### config.mk
export PLATFORM = asap7
export DESIGN_NAME = apb_uart
export DESIGN_NICKNAME = d
export VERILOG_FILES = /design/src/rtl/apb_uart_pkg.sv /design/src/rtl/apb_uart_sync_fifo.sv /design/src/rtl/apb_uart.sv
export SDC_FILE = /design/constraint.sdc
export NUM_CORES = 1
export LEC_CHECK = 0
export ABC_AREA = 1
export BUFFER_PORTS_ARGS = -buffer_cell BUFx4_ASAP7_75t_R
export CAP_MARGIN = 20
export CORE_MARGIN = 3
export CORE_UTILIZATION = 63
export CORNER = TC
export DETAILED_ROUTE_END_ITERATION = 8
export PLACE_DENSITY = 0.84
export SLEW_MARGIN = 30
export SYNTH_ARGS = -nofsm -noshare
export SYNTH_HDL_FRONTEND = slang
export SYNTH_HIERARCHICAL = 1
export SYNTH_MINIMUM_KEEP_SIZE = 0
export SYNTH_SLANG_ARGS = --single-unit
### constraint.sdc
# times in ps, capacitances in fF
create_clock -name clk -period 1010 [get_ports clk]
set_input_delay 101 -clock clk [delete_from_list [all_inputs] [get_ports clk]]
set_output_delay 101 -clock clk [all_outputs]
set_load 0.5 [all_outputs]
### src/rtl/apb_uart_pkg.sv
`default_nettype none
// +----------------------------------------------------------------------------+
// | uart_pkg: register map, STATUS bit positions and engine state encodings    |
// | Rev 1.0                                                                    |
// +----------------------------------------------------------------------------+
package uart_pkg;

   localparam logic [1:0] REG_DATA   = 2'd0;
   localparam logic [1:0] REG_STATUS = 2'd1;
   localparam logic [1:0] REG_DIV    = 2'd2;
   localparam logic [1:0] REG_IRQ_EN = 2'd3;

   localparam int ST_TX_FULL    = 0;
   localparam int ST_TX_EMPTY   = 1;
   localparam int ST_RX_EMPTY   = 2;
   localparam int ST_RX_FULL    = 3;
   localparam int ST_RX_OVERRUN = 4;
   localparam int ST_FRAME_ERR  = 5;
   localparam int ST_TX_BUSY    = 6;

   localparam logic [15:0] DIV_MIN = 16'd4;

   typedef enum logic [1:0] {
      TX_IDLE  = 2'd0,
      TX_START = 2'd1,
      TX_DATA  = 2'd2,
      TX_STOP  = 2'd3
   } tx_state_e;

   typedef enum logic [1:0] {
      RX_IDLE  = 2'd0,
      RX_START = 2'd1,
      RX_DATA  = 2'd2,
      RX_STOP  = 2'd3
   } rx_state_e;

endpackage
`default_nettype wire

### src/rtl/apb_uart_sync_fifo.sv
`default_nettype none
// +----------------------------------------------------------------------------+
// | sync_fifo: single-clock FIFO; a pop frees a slot for a same-edge push      |
// | Rev 1.0                                                                    |
// +----------------------------------------------------------------------------+
module sync_fifo #(
   parameter int WIDTH = 8,
   parameter int DEPTH = 8
) (
   input  logic                     clk,
   input  logic                     rts_n,
   input  logic                     push,
   input  logic [WIDTH-1:0]         din,
   input  logic                     pop,
   output logic [WIDTH-1:0]         dout,
   output logic                     full,
   output logic                     empty,
   output logic [$clog2(DEPTH):0]   count
);

   localparam int AW = $clog2(DEPTH);
   localparam logic [AW:0] FULL_CNT = {1'b1, {AW{1'b0}}};

   logic [WIDTH-1:0] mem_q [DEPTH];
   logic [AW-1:0]    wr_ptr_q, wr_ptr_d;
   logic [AW-1:0]    rd_ptr_q, rd_ptr_d;
   logic [AW:0]      count_q, count_d;
   logic             do_push, do_pop;

   always_comb begin
      do_pop   = pop & (count_q != '0);
      do_push  = push & ((count_q != FULL_CNT) | do_pop);
      wr_ptr_d = wr_ptr_q;
      rd_ptr_d = rd_ptr_q;
      count_d  = count_q;
      if (do_push) wr_ptr_d = wr_ptr_q + AW'(1);
      if (do_pop)  rd_ptr_d = rd_ptr_q + AW'(1);
      case ({do_push, do_pop})
         2'b10:   count_d = count_q + (AW+1)'(1);
         2'b01:   count_d = count_q - (AW+1)'(1);
         default: count_d = count_q;
      endcase
   end

   always_ff @(posedge clk or negedge rts_n) begin
      if (!rts_n) begin
         wr_ptr_q <= '0;
         rd_ptr_q <= '0;
         count_q  <= '0;
      end else begin
         wr_ptr_q <= wr_ptr_d;
         rd_ptr_q <= rd_ptr_d;
         count_q  <= count_d;
      end
   end

   // Storage needs no reset: the pointers alone define validity.
   always_ff @(posedge clk) begin
      if (do_push) mem_q[wr_ptr_q] <= din;
   end

   assign dout  = mem_q[rd_ptr_q];
   assign full  = (count_q == FULL_CNT);
   assign empty = (count_q == '0);
   assign count = count_q;

endmodule
`default_nettype wire

### src/rtl/apb_uart.sv
`default_nettype none
// +----------------------------------------------------------------------------+
// | apb_uart: APB slave 8N1 UART with TX/RX FIFOs and a level interrupt        |
// | Rev 1.0                                                                    |
// +----------------------------------------------------------------------------+
module apb_uart
   import uart_pkg::*;
#(
   parameter int          APB_paddr_WIDTH = 32,
   parameter int          DATA_WIDTH      = 32,
   parameter int          FIFO_DEPTH      = 8,
   parameter logic [15:0] DIV_RESET       = 16'd434
) (
   input  logic                       clk,
   input  logic                       rts_n,
   input  logic [APB_paddr_WIDTH-1:0] APB_paddr,
   input  logic [DATA_WIDTH-1:0]      APB_pdata,
   output logic [DATA_WIDTH-1:0]      APB_prdata,
   input  logic                       APB_psel,
   input  logic                       APB_penable,
   input  logic                       APB_pwrite,
   input  logic [3:0]                 APB_pstb,
   output logic                       APB_pready,
   output logic                       APB_perr,
   output logic                       uart_tx,
   input  logic                       uart_rx,
   output logic                       irq
);

   localparam int CW = $clog2(FIFO_DEPTH) + 1;

   logic [1:0]            reg_addr;
   logic                  access, data_wr, wr_ok, rd_ok, w1c;
   logic [6:0]            status;
   logic [DATA_WIDTH-1:0] rdata;
   logic [15:0]           div_wr;

   logic            tx_push, tx_pop, tx_full, tx_empty;
   logic [7:0]      tx_dout;
   logic [CW-1:0]   tx_count;
   logic            rx_pop, rx_full, rx_empty;
   logic [7:0]      rx_dout;
   logic [CW-1:0]   rx_count;

   logic [15:0] div_q, div_d;
   logic [1:0]  irq_en_q, irq_en_d;
   logic        overrun_q, overrun_d, overrun_set;
   logic        frame_err_q, frame_err_d;
   logic        irq_q, irq_d;

   tx_state_e   tx_state_q;
   logic [15:0] tx_cnt_q, tx_div_q;
   logic [7:0]  tx_shift_q;
   logic [2:0]  tx_bit_q;
   logic        uart_tx_q;

   rx_state_e   rx_state_q;
   logic [15:0] rx_cnt_q, rx_div_q;
   logic [7:0]  rx_shift_q;
   logic [2:0]  rx_bit_q;
   logic        rx_s1_q, rx_s2_q, rx_prev_q;
   logic        rx_push_q, frame_set_q;

   // ---------------------------------------------------------------- APB decode
   always_comb begin
      reg_addr   = APB_paddr[3:2];
      access     = APB_psel & APB_penable;
      APB_perr   = access & APB_pwrite & ~APB_pstb[0];
      data_wr    = access & APB_pwrite & APB_pstb[0] & (reg_addr == REG_DATA);
      APB_pready = access & ~(data_wr & tx_full);
      wr_ok      = APB_pready & APB_pwrite & APB_pstb[0];
      rd_ok      = APB_pready & ~APB_pwrite;
      w1c        = wr_ok & (reg_addr == REG_STATUS);
      tx_push    = wr_ok & (reg_addr == REG_DATA);
      rx_pop     = rd_ok & (reg_addr == REG_DATA) & ~rx_empty;

      status                = '0;
      status[ST_TX_FULL]    = tx_full;
      status[ST_TX_EMPTY]   = tx_empty;
      status[ST_RX_EMPTY]   = rx_empty;
      status[ST_RX_FULL]    = rx_full;
      status[ST_RX_OVERRUN] = overrun_q;
      status[ST_FRAME_ERR]  = frame_err_q;
      status[ST_TX_BUSY]    = (tx_state_q != TX_IDLE);

      rdata = '0;
      case (reg_addr)
         REG_DATA: begin
            if (!rx_empty) begin
               rdata[7:0] = rx_dout;
               rdata[8]   = 1'b1;
            end
         end
         REG_STATUS: rdata[6:0]  = status;
         REG_DIV:    rdata[15:0] = div_q;
         default:    rdata[1:0]  = irq_en_q;
      endcase
      APB_prdata = rd_ok ? rdata : '0;
   end

   // ---------------------------------------------------------------- registers
   always_comb begin
      div_wr = div_q;
      div_wr[7:0] = APB_pdata[7:0];
      if (APB_pstb[1]) div_wr[15:8] = APB_pdata[15:8];

      div_d = div_q;
      if (wr_ok && reg_addr == REG_DIV) div_d = (div_wr < DIV_MIN) ? DIV_MIN : div_wr;

      irq_en_d = irq_en_q;
      if (wr_ok && reg_addr == REG_IRQ_EN) irq_en_d = APB_pdata[1:0];

      // A drop only counts as overrun when no same-edge pop frees a slot.
      overrun_set = rx_push_q & rx_full & ~rx_pop;
      overrun_d   = (overrun_q & ~(w1c & APB_pdata[ST_RX_OVERRUN])) | overrun_set;
      frame_err_d = (frame_err_q & ~(w1c & APB_pdata[ST_FRAME_ERR])) | frame_set_q;

      irq_d = (irq_en_q[0] & ~rx_empty) | (irq_en_q[1] & tx_empty);
   end

   always_ff @(posedge clk or negedge rts_n) begin
      if (!rts_n) begin
         div_q       <= DIV_RESET;
         irq_en_q    <= '0;
         overrun_q   <= 1'b0;
         frame_err_q <= 1'b0;
         irq_q       <= 1'b0;
      end else begin
         div_q       <= div_d;
         irq_en_q    <= irq_en_d;
         overrun_q   <= overrun_d;
         frame_err_q <= frame_err_d;
         irq_q       <= irq_d;
      end
   end

   // ---------------------------------------------------------------- FIFOs
   sync_fifo #(.WIDTH(8), .DEPTH(FIFO_DEPTH)) u_tx_fifo (
      .clk   (clk),
      .rts_n (rts_n),
      .push  (tx_push),
      .din   (APB_pdata[7:0]),
      .pop   (tx_pop),
      .dout  (tx_dout),
      .full  (tx_full),
      .empty (tx_empty),
      .count (tx_count)
   );

   sync_fifo #(.WIDTH(8), .DEPTH(FIFO_DEPTH)) u_rx_fifo (
      .clk   (clk),
      .rts_n (rts_n),
      .push  (rx_push_q),
      .din   (rx_shift_q),
      .pop   (rx_pop),
      .dout  (rx_dout),
      .full  (rx_full),
      .empty (rx_empty),
      .count (rx_count)
   );

   // ---------------------------------------------------------------- TX engine
   assign tx_pop = (tx_state_q == TX_IDLE) & ~tx_empty;

   always_ff @(posedge clk or negedge rts_n) begin
      if (!rts_n) begin
         tx_state_q <= TX_IDLE;
         tx_cnt_q   <= '0;
         tx_div_q   <= DIV_RESET;
         tx_shift_q <= '0;
         tx_bit_q   <= '0;
         uart_tx_q  <= 1'b1;
      end else begin
         case (tx_state_q)
            TX_IDLE: begin
               if (!tx_empty) begin
                  tx_state_q <= TX_START;
                  tx_div_q   <= div_q;
                  tx_cnt_q   <= div_q - 16'd1;
                  tx_shift_q <= tx_dout;
                  uart_tx_q  <= 1'b0;
               end
            end
            TX_START: begin
               if (tx_cnt_q == 16'd0) begin
                  tx_state_q <= TX_DATA;
                  tx_cnt_q   <= tx_div_q - 16'd1;
                  tx_bit_q   <= '0;
                  uart_tx_q  <= tx_shift_q[0];
               end else begin
                  tx_cnt_q <= tx_cnt_q - 16'd1;
               end
            end
            TX_DATA: begin
               if (tx_cnt_q == 16'd0) begin
                  tx_cnt_q <= tx_div_q - 16'd1;
                  if (tx_bit_q == 3'd7) begin
                     tx_state_q <= TX_STOP;
                     uart_tx_q  <= 1'b1;
                  end else begin
                     tx_bit_q   <= tx_bit_q + 3'd1;
                     tx_shift_q <= {1'b0, tx_shift_q[7:1]};
                     uart_tx_q  <= tx_shift_q[1];
                  end
               end else begin
                  tx_cnt_q <= tx_cnt_q - 16'd1;
               end
            end
            TX_STOP: begin
               if (tx_cnt_q == 16'd0) tx_state_q <= TX_IDLE;
               else                   tx_cnt_q   <= tx_cnt_q - 16'd1;
            end
         endcase
      end
   end

   // ---------------------------------------------------------------- RX engine
   always_ff @(posedge clk or negedge rts_n) begin
      if (!rts_n) begin
         rx_s1_q     <= 1'b1;
         rx_s2_q     <= 1'b1;
         rx_prev_q   <= 1'b1;
         rx_state_q  <= RX_IDLE;
         rx_cnt_q    <= '0;
         rx_div_q    <= DIV_RESET;
         rx_shift_q  <= '0;
         rx_bit_q    <= '0;
         rx_push_q   <= 1'b0;
         frame_set_q <= 1'b0;
      end else begin
         rx_s1_q     <= uart_rx;
         rx_s2_q     <= rx_s1_q;
         rx_prev_q   <= rx_s2_q;
         rx_push_q   <= 1'b0;
         frame_set_q <= 1'b0;
         case (rx_state_q)
            RX_IDLE: begin
               if (rx_prev_q && !rx_s2_q) begin
                  rx_state_q <= RX_START;
                  rx_div_q   <= div_q;
                  rx_cnt_q   <= {1'b0, div_q[15:1]} - 16'd1;
               end
            end
            RX_START: begin
               if (rx_cnt_q == 16'd0) begin
                  if (rx_s2_q) begin
                     rx_state_q <= RX_IDLE;
                  end else begin
                     rx_state_q <= RX_DATA;
                     rx_cnt_q   <= rx_div_q - 16'd1;
                     rx_bit_q   <= '0;
                  end
               end else begin
                  rx_cnt_q <= rx_cnt_q - 16'd1;
               end
            end
            RX_DATA: begin
               if (rx_cnt_q == 16'd0) begin
                  rx_shift_q <= {rx_s2_q, rx_shift_q[7:1]};
                  rx_cnt_q   <= rx_div_q - 16'd1;
                  if (rx_bit_q == 3'd7) rx_state_q <= RX_STOP;
                  else                  rx_bit_q   <= rx_bit_q + 3'd1;
               end else begin
                  rx_cnt_q <= rx_cnt_q - 16'd1;
               end
            end
            RX_STOP: begin
               if (rx_cnt_q == 16'd0) begin
                  rx_state_q <= RX_IDLE;
                  if (rx_s2_q) rx_push_q   <= 1'b1;
                  else         frame_set_q <= 1'b1;
               end else begin
                  rx_cnt_q <= rx_cnt_q - 16'd1;
               end
            end
         endcase
      end
   end

   assign uart_tx = uart_tx_q;
   assign irq     = irq_q;

   logic unused_ok;
   assign unused_ok = ^{APB_paddr, APB_pdata, APB_pstb, tx_count, rx_count};

endmodule
`default_nettype wire
==> results of run 1 <==
-- per-stage QoR --
stage / hold slack [ps] / utilization, % / std cells / cell area (um2) / worst slack [ps]
after CTS: 7.212 / 68.39 / 2242 / 262.0 / 321.3
after floorplan: 46.63 / - / 2088 / 252.8 / 518.2
after global placement: 47.35 / 65.88 / 2174 / 252.4 / 433.6
after global routing: 3.540 / 68.69 / 2246 / 263.2 / 293.8
after detailed placement: 47.31 / 66.15 / 2181 / 253.4 / 430.6
final: 11.02 / 68.69 / 2246 / 263.2 / 318.8
-- cell usage in the layout (no fill, tap or decap), types with 18 or more instances in the layout --
cell           n
INVx1        267
OAI21x1      253
NOR2x1       199
AO21x1       161
NAND2x1      154
DFFASRHQNx1  137
TIEHIx1      137
DFFHQNx1     128
OR3x1         79
OA21x2        76
AOI21x1       63
AND3x1        61
XOR2x2        53
BUFx4         50
AND2x2        40
BUFx8         30
NAND2x2       25
AO22x1        23
BUFx2         21
AOI22x1       18
-- registers in the layout, indices dropped and copies added (netlist names), 3 cells and up --
name and flops:
tx_cnt_q 16, u_tx_fifo/mem_q 64, rx_bit_q 3, rx_cnt_q 16, tx_shift_q 8, u_rx_fifo/wr_ptr_q 3
rx_shift_q 8, u_tx_fifo/rd_ptr_q 3, tx_bit_q 3, u_tx_fifo/count 4, u_rx_fifo/count 4, u_rx_fifo/mem_q 64
tx_div_q 16, u_tx_fifo/wr_ptr_q 3, div_q 16, u_rx_fifo/rd_ptr_q 3, rx_div_q 16
-- final timing paths --
| path | start | end | slack, ps | depth (start not counted) |
|---|---|---|---|---|
| min in group asynchronous | rts_n | rx_cnt_q[9] | 15 | 1 |
| max in group asynchronous | rts_n | tx_div_q[1] | 805 | 4 |
| worst max register to register | u_tx_fifo/count[3] | u_tx_fifo/count[2] | 419 | 12 |
| worst min register to register | rx_s1_q | rx_s2_q | 47 | 1 |
| worst min-delay path | uart_rx | rx_s1_q | 11 | 1 |
| worst max-delay path | u_rx_fifo/rd_ptr_q[0] | APB_prdata[1] | 319 | 8 |
-- power groups by stage --
stage	clock, uW	sequential [uW]	combinational (uW)
detailed placement	0	519	717
finish	269	513	724
global route	282	518	757
CTS	270	512	719
floorplan	0	490	679
global placement	0	521	699
-- cells by family (layout without fill, tap and decap cells) --
| group | count (synthesis) | in the layout |
|---|---|---|
| XOR/XNOR | 57 | 57 |
| adder cells (fa/ha/maj) | 2 | 2 |
| AND/OR/NAND/NOR | 617 | 617 |
| AO/OA/AOI/OAI | 611 | 611 |
| buffers and inverters | 383 | 397 |
| flip-flops | 265 | 265 |
| other | 4 | 153 |
-- routing by layer --
layer,track usage (%),vias to the layer above,routed length (um)
M1,-,6430,-
M3,18.71,967,2597
M7,0,-,0
M5,1.949,0,134
M4,1.521,112,484
M6,0,0,0
M2,19.83,9430,1739
-- final cells by class --
type	instances	area share, %
clock buffers	61	3.268
inverters	276	4.681
multi-input cells	1287	51.27
flip-flops and latches	265	33.91
well taps	144	1.595
tie cells	153	2.543
repair buffers	60	2.731
-- worst max-delay path: stages, from the launching register on --
cell	delay [ps]
DFFASRHQNx1	116
INVx1	106
NOR2x1	93
AO22x1	50
OA21x2	24
OR2x2	24
AO21x1	21
OA21x2	25
BUFx4	26
==> flow_summary_export.csv, run 1 <==
group,metric,value,unit
status,outcome,"completed",
floorplan,die_y,25.77,um
clocking,cts_setup_buffers,0,
synthesis,synthAdderAreaFrac,0.1657,%
drt,num_vias,16940,
drt,drt-total-wl,4.955,mm
timing,hold_violations,0,
final_layout,nets,2154,
power_and_ir_drop,power_density,5722,nW/um2
power_and_ir_drop,p_seq_share,34.0,%
synthesis,syn_inst,1939,
clocking,clk_pin_slew,15,ps
power_and_ir_drop,total_power,1506,uW
clocking,root_buffer,"BUFx4",
floorplan,rows,72,
final_layout,register_area,89.26,um2
worst_hold_path,worstHoldPathType,"in2reg",
place,port_buffers,45,
worst_setup_path,crit_fanout,19,
worst_setup_path,start_kind,"flop",
synthesis,ys_types,42,
global_route,first_global_vias,15130,
power_and_ir_drop,internal_power,883.7,uW
synthesis,synth_compound_gate_area_share,27.22,%
synthesis,yosys_warnings,34,
timing,finClkSkew,7.765,ps
synthesis,synth_top_area_share,21.08,%
timing,relSlewSlack,31.00,%
synthesis,yosys.area_share.simple,23.69,%
power_and_ir_drop,p_sw_share,41.31,%
place,globalplace.congestion,0.5732,
job,max-cap-violations,0,
drt,drc,0,
final_layout,area_growth,6.860,%
synthesis,synth_seq_area_share,36.24,%
drt,via_per_inst,7.542,
power_and_ir_drop,leakagePower,0.2030,uW
final_layout,multi_input_area,135.0,um2
final_layout,n_antenna_cell,0,
synthesis,synth_commonest_cells,"INVx1, OAI21x1, NOR2x1, AO21x1, NAND2x1",
timing,fmax,1447,MHz
drt,drt-pass1-iter-count,4,
synthesis,synth.most_common_cell,"INVx1",
final_layout,fillerInstances,1972,
synthesis,syn_area_per_cell,0.1270,um2
power_and_ir_drop,peakVddDrop,1839,uV
power_and_ir_drop,pwr-share-clk,17.9,%
timing,drv_slew,0,
synthesis,synth-xor-area-share,3.711,%
clocking,cts-buffers-inserted,35,
place,hpwl,3.659,mm
timing,setup_tns,0,ps
clocking,clockBufferDepth,3,
worst_setup_path,worstPathRequired,909,ps
power_and_ir_drop,combPwrFrac,48.1,%
final_layout,drive_above_1_share,17.03,%
synthesis,synth_comb_area_leader,"compound AO/OA/AOI/OAI gates",
synthesis,ys_top_cells_by_area,"DFFASRHQNx1, DFFHQNx1, OAI21x1",
floorplan,pin_count,110,
clocking,cts.htree.levels,2,
floorplan,die_area,664.2,um2
floorplan,fp.dieW,25.77,um
clocking,clk-insertion-delay-late,101,ps
timing,min_period,691.2,ps
clocking,cts_tree,"built",
floorplan,start_util,64.28,%
clocking,clock_sinks,265,
synthesis,synth_area,246.3,um2
timing,timing.final.crit_share,68.43,%
drt,antenna_left,0,
clocking,ctsResizeCount,0,
drt,drt-wirelength-per-cell,2.206,um
worst_setup_path,crit_type,"reg2out",
global_route,grt_usage,8.723,%
worst_setup_path,cp.arrival,590,ps
floorplan,core,383.2,um2
synthesis,synth_top_area_cell,"DFFASRHQNx1",
timing,rsz0062_at_grt,"false",
synthesis,synth_flop_cell,"DFFASRHQNx1",
synthesis,async_flop_share,51.70,%
global_route,grt_pass1_wl,7.768,mm
global_route,grt_max_degree,105,
power_and_ir_drop,switchingPower,622.1,uW
synthesis,ys_seq_elements,265,
global_route,overflow,0,
timing,setup_viol,0,
clocking,cts_hold_buf,0,
timing,worst_slew_pin_slew,220.8,ps
drt,drtIter0Drc,339,
worst_setup_path,critPathCaptureType,"primary output",
(Power assumes the default switching activity.)
==> run 2: changes to the inputs <==
- CORE_UTILIZATION: 63 -> 62
- PLACE_DENSITY: 0.84 -> 0.83
- clock period: 1010 -> 720 ps (I/O delays scaled with it)
==> run 2 against run 1 <==
Against the previous run:
- count of clock-buffer cells in the layout down 6
- clock skew down 0.23 ps
- clock power rose by 39%
- sequential share of layout area hardly changed
- worst setup slack lost 150 ps
- critical path type unchanged
- first-iteration DRC count down 14%
- sequential cell count unchanged
- register-to-register slack worse by 230 ps
- sequential power up 39%
- via count is 1.3% lower
==> flow_summary_export.csv, run 2 (same netlist as run 1, synthesis figures left out) <==
group,metric,value,unit
worst_setup_path,r2r_start,"u_tx_fifo/count[3]",
place,placed_area,253.4,um2
floorplan,pin_count,110,
power_and_ir_drop,total_power,2103,uW
place,globalplace.congestion,0.5844,
drt,drt-total-wl,4.931,mm
power_and_ir_drop,power_density,7998,nW/um2
floorplan,core,386.3,um2
worst_setup_path,crit_end,"APB_prdata[1]",
timing,rsz0062_at_grt,"false",
final_layout,area_growth,6.724,%
final_layout,largestRegisters,"u_rx_fifo/mem_q: 64 flops, u_tx_fifo/mem_q: 64 flops",
clocking,cts.htree.levels,2,
worst_setup_path,rrSetupSlack,189,ps
drt,via_per_inst,7.430,
floorplan,die_area,672.4,um2
worst_setup_path,critPathCaptureType,"primary output",
drt,highest_layer,"M5",
timing,setup_viol,0,
drt,drc,0,
clocking,clock_sinks,265,
global_route,grt_max_degree,88,
worst_setup_path,r2r_cells,9,
final_layout,nets,2161,
worst_setup_path,crit_start,"u_rx_fifo/rd_ptr_q[1]",
clocking,cts_tree,"built",
power_and_ir_drop,peakVddDrop,2712,uV
floorplan,die_y,25.93,um
timing,drv_slew,0,
clocking,clk-insertion-delay-late,99,ps
drt,drt-wirelength-per-cell,2.191,um
clocking,root_buffer,"BUFx4",
clocking,clk_pin_slew,16,ps
worst_setup_path,worstPathRequired,648,ps
drt,num_vias,16730,
drt,antenna_left,0,
timing,setup_tns,0,ps
timing,finClkSkew,7.532,ps
clocking,cts_setup_buffers,0,
power_and_ir_drop,leakagePower,0.2024,uW
clocking,clockBufferDepth,3,
global_route,first_global_vias,15340,
final_layout,register_area,89.26,um2
final_layout,layout_common_cells,"INVx1, OAI21x1, NOR2x1, AO21x1, NAND2x1",
floorplan,start_util,63.76,%
timing,timing.final.crit_share,77.17,%
final_layout,fillerInstances,2070,
drt,m2Wirelength,1.811,mm
global_route,overflow,0,
timing,relSlewSlack,31.80,%
timing,fmax,1800,MHz
drt,drt-pass1-iter-count,4,
timing,holdWs,5.212,ps
drt,wl_m3,2.509,mm
final_layout,n_antenna_cell,0,
status,outcome,"completed",
job,max-cap-violations,0,
global_route,grt_usage,8.693,%
floorplan,fp.dieW,25.93,um
clocking,cts-buffers-inserted,34,
global_route,grt_pass1_wl,7.802,mm
place,port_buffers,45,
place,place_ws,192.5,ps
worst_setup_path,start_kind,"flop",
final_layout,stdcell_area,262.9,um2
timing,fin_ws,164.4,ps
worst_setup_path,cp.arrival,484,ps
timing,hold_violations,0,
timing,worst_slew_pin_slew,218.3,ps
final_layout,layout_commonest_cell,"INVx1",
timing,min_period,555.6,ps
worst_hold_path,worstHoldPathType,"in2async",
drt,drtIter0Drc,291,
final_layout,drive_above_1_share,17.23,%
worst_setup_path,crit_fanout,16,
clocking,ctsResizeCount,0,
floorplan,rows,72,
worst_setup_path,reg2reg_to,"u_tx_fifo/wr_ptr_q[1]",
place,hpwl,3.641,mm
worst_setup_path,crit_type,"reg2out",
final_layout,multi_input_area,135.0,um2
drt,m4RoutedLength,453,um
-- run 2: report_power, final --
part	total [uW]	internal [uW]	switching [uW]
clock	373	213	161
combinational	1020	440	578
sequential	711	578	133
total	2100	1230	871
-- run 2: how the worst min path moves through the flow --
stage                   endpoint  slack, ps  cells after the start
floorplan               div_q[1]         45                      0
global placement         rx_s2_q         47                      1
global route         irq_en_q[1]        0.3                      2
detailed placement       rx_s2_q         48                      1
finish              tx_cnt_q[12]          5                      2
CTS                     div_q[3]        0.3                      2
-- run 2: metal layers --
metal / up-vias / global-route usage (%)
M1: 6442 / -
M2: 9225 / 20.17
M3: 944 / 18.21
M4: 115 / 1.428
M5: 0 / 2.138
M6: 0 / 0
M7: - / 0
-- run 2: repair_timing --
action / CTS / global route
hold buffers: 3 / 4
endpoints found under the setup margin: 0 / 0
hold endpoints to repair: 20 / 4
-- run 2: metrics by stage --
step / cells / utilization (%)
after floorplan: 2088 / -
final: 2251 / 68.05
after CTS: 2243 / 67.82
after global routing: 2251 / 68.05
after global placement: 2178 / 65.43
after detailed placement: 2182 / 65.58
-- run 2: critical path: stages (launching register included) --
cell         delay [ps]
DFFASRHQNx1         110
NOR2x1               91
AO22x1               51
OA21x2               24
OR2x2                24
AO21x1               21
OA21x2               27
BUFx4                27
-- run 2: cell type report --
| cell class | instances | area share (%) |
|---|---|---|
| clock buffers | 55 | 3.106 |
| clock inverters | 3 | 0.09983 |
| inverters | 276 | 4.687 |
| multi-input cells | 1287 | 51.34 |
| flip-flops and latches | 265 | 33.95 |
| well taps | 144 | 1.597 |
| tie cells | 153 | 2.546 |
| repair buffers | 68 | 2.673 |
==> run 3: changes to the inputs <==
- CORE_UTILIZATION: 62 -> 56
- PLACE_DENSITY: 0.83 -> 0.79
- clock period: 720 -> 480 ps (I/O delays scaled with it)
==> run 3 against run 2 <==
Against the previous run:
- worst hold slack better by 3.4 ps
- wire length is 2.5% higher
- combinational power is 53% higher
- clock power is 55% higher
- total power is 52% higher
- die area is 8.2% higher
- sequential share of layout area is 0.56 points lower
- sequential power is 49% higher
- register-to-register slack worse by 160 ps
- global-route usage is 0.47 points lower
- sequential cell count stayed put
- critical path type unchanged
- largest power group unchanged
==> flow_summary_export.csv, run 3 (same netlist as run 1, synthesis figures left out) <==
group,metric,value,unit
status,outcome,"completed",
place,hpwl,3.695,mm
clocking,clk_pin_slew,16,ps
floorplan,die_y,26.97,um
global_route,grt_usage,8.223,%
job,max-cap-violations,0,
clocking,cts_tree,"built",
place,globalplace.congestion,0.5751,
timing,rsz0062_at_grt,"false",
clocking,root_buffer,"BUFx4",
timing,timing.final.crit_share,96.00,%
place,dp.cells,2206,
timing,min_period,460.8,ps
final_layout,area_growth,8.506,%
clocking,clk-insertion-delay-late,100,ps
floorplan,rows,76,
floorplan,pin_count,110,
timing,relSlewSlack,51.88,%
floorplan,start_util,57.44,%
clocking,clock_sinks,265,
final_layout,nets,2204,
global_route,grt_pass1_wl,8.009,mm
floorplan,die_area,727.5,um2
drt,num_vias,16850,
global_route,grt_max_degree,73,
power_and_ir_drop,leakagePower,0.2066,uW
drt,via_per_inst,7.310,
floorplan,core,428.8,um2
global_route,first_global_vias,15630,
global_route,overflow,0,
drt,antenna_left,0,
timing,drv_slew,0,
timing,setup_viol,0,
timing,fin_ws,19.18,ps
drt,drc,0,
timing,setup_tns,0,ps
final_layout,drive_above_1_share,19.09,%
drt,drtIter0Drc,316,
final_layout,largestRegisters,"u_rx_fifo/mem_q: 64 flops, u_tx_fifo/mem_q: 64 flops",
drt,drt-pass1-iter-count,4,
final_layout,layout_commonest_cell,"INVx1",
worst_setup_path,rrSetupSlack,31,ps
final_layout,fin_util,62.32,%
timing,hold_violations,0,
worst_setup_path,critPathCaptureType,"primary output",
worst_setup_path,crit_type,"reg2out",
clocking,cts-buffers-inserted,35,
worst_setup_path,cp.arrival,413,ps
timing,finClkSkew,8.447,ps
worst_setup_path,worstPathRequired,432,ps
worst_setup_path,start_kind,"flop",
final_layout,fin_cells,2305,
final_layout,layout_common_cells,"INVx1, OAI21x1, NOR2x1, AO21x1, NAND2x1",
final_layout,register_area,89.26,um2
worst_setup_path,crit_fanout,17,
power_and_ir_drop,power_density,11990,nW/um2
clocking,clockBufferDepth,3,
place,port_buffers,45,
final_layout,n_antenna_cell,0,
final_layout,multi_input_area,135.1,um2
final_layout,fillerInstances,2226,
worst_hold_path,worstHoldPathType,"in2reg",
drt,drt-wirelength-per-cell,2.193,um
power_and_ir_drop,peakVddDrop,4684,uV
timing,fmax,2170,MHz
place,place_ws,34.06,ps
drt,drt-total-wl,5.054,mm
clocking,cts.htree.levels,2,
timing,worst_slew_pin_slew,154.0,ps
floorplan,fp.dieW,26.97,um
## run 3: repair_timing
action                                  4_1_cts  5_1_grt
endpoints found under the hold margin        66       11
gates resized for setup                       2        1
hold buffers                                 28        4
endpoints found under the setup margin        6        1
setup buffers                                 2        1
cloned                                        0        0
## run 3: stage by stage
stage / total power (uW) / cell area [um2] / hold slack, ps
2_1_floorplan: 2460 / 252.8 / 21.33
3_3_place_gp: 2592 / 254.8 / 47.59
3_5_place_dp: 2617 / 254.8 / 47.54
4_1_cts: 3198 / 266.1 / 1.328
5_1_grt: 3317 / 267.3 / 1.206
6_report: 3204 / 267.3 / 8.624
## run 3: final cells by class
cell class / instances / share of cell area [%]
clock buffers: 60 / 3.257
inverters: 276 / 4.610
tie cells: 153 / 2.504
clock inverters: 2 / 0.07092
well taps: 152 / 1.658
repair buffers: 110 / 3.966
multi-input cells: 1287 / 50.54
flip-flops and latches: 265 / 33.40
## run 3: path summary, 6_finish.rpt
check | cells after the start | start | to
max | 9 | u_rx_fifo/rd_ptr_q[0] | APB_prdata[1]
min in group asynchronous | 5 | rts_n | tx_cnt_q[10]
min reg2reg | 1 | rx_s1_q | rx_s2_q
max in group asynchronous | 8 | rts_n | rx_cnt_q[2]
min | 3 | APB_pdata[2] | div_q[2]
max reg2reg | 12 | u_tx_fifo/count[3] | u_tx_fifo/count[2]
## run 3: critical path: stages, from the launching register on
cell	delay [ps]
DFFASRHQNx1	76
INVx1	30
BUFx4f	36
OA21x2	30
OA21x2	18
OA21x2	23
OR2x2	24
AO21x1	21
OA21x2	25
BUFx4	26
## run 3: report_power, final
group	switching (uW)	internal (uW)	leakage [uW]
combinational	882	680	0.143
clock	243	336	0.0116
sequential	195	868	0.0521
## run 3: per-layer routing
layer | up-vias | GRT usage [%] | routed length (um)
M3 | 921 | 17.34 | 2588
M5 | 0 | 1.568 | 128
M6 | 0 | 0 | 0
M4 | 94 | 1.871 | 482
M7 | - | 0 | 0
M2 | 9303 | 18.87 | 1854
M1 | 6531 | - | -
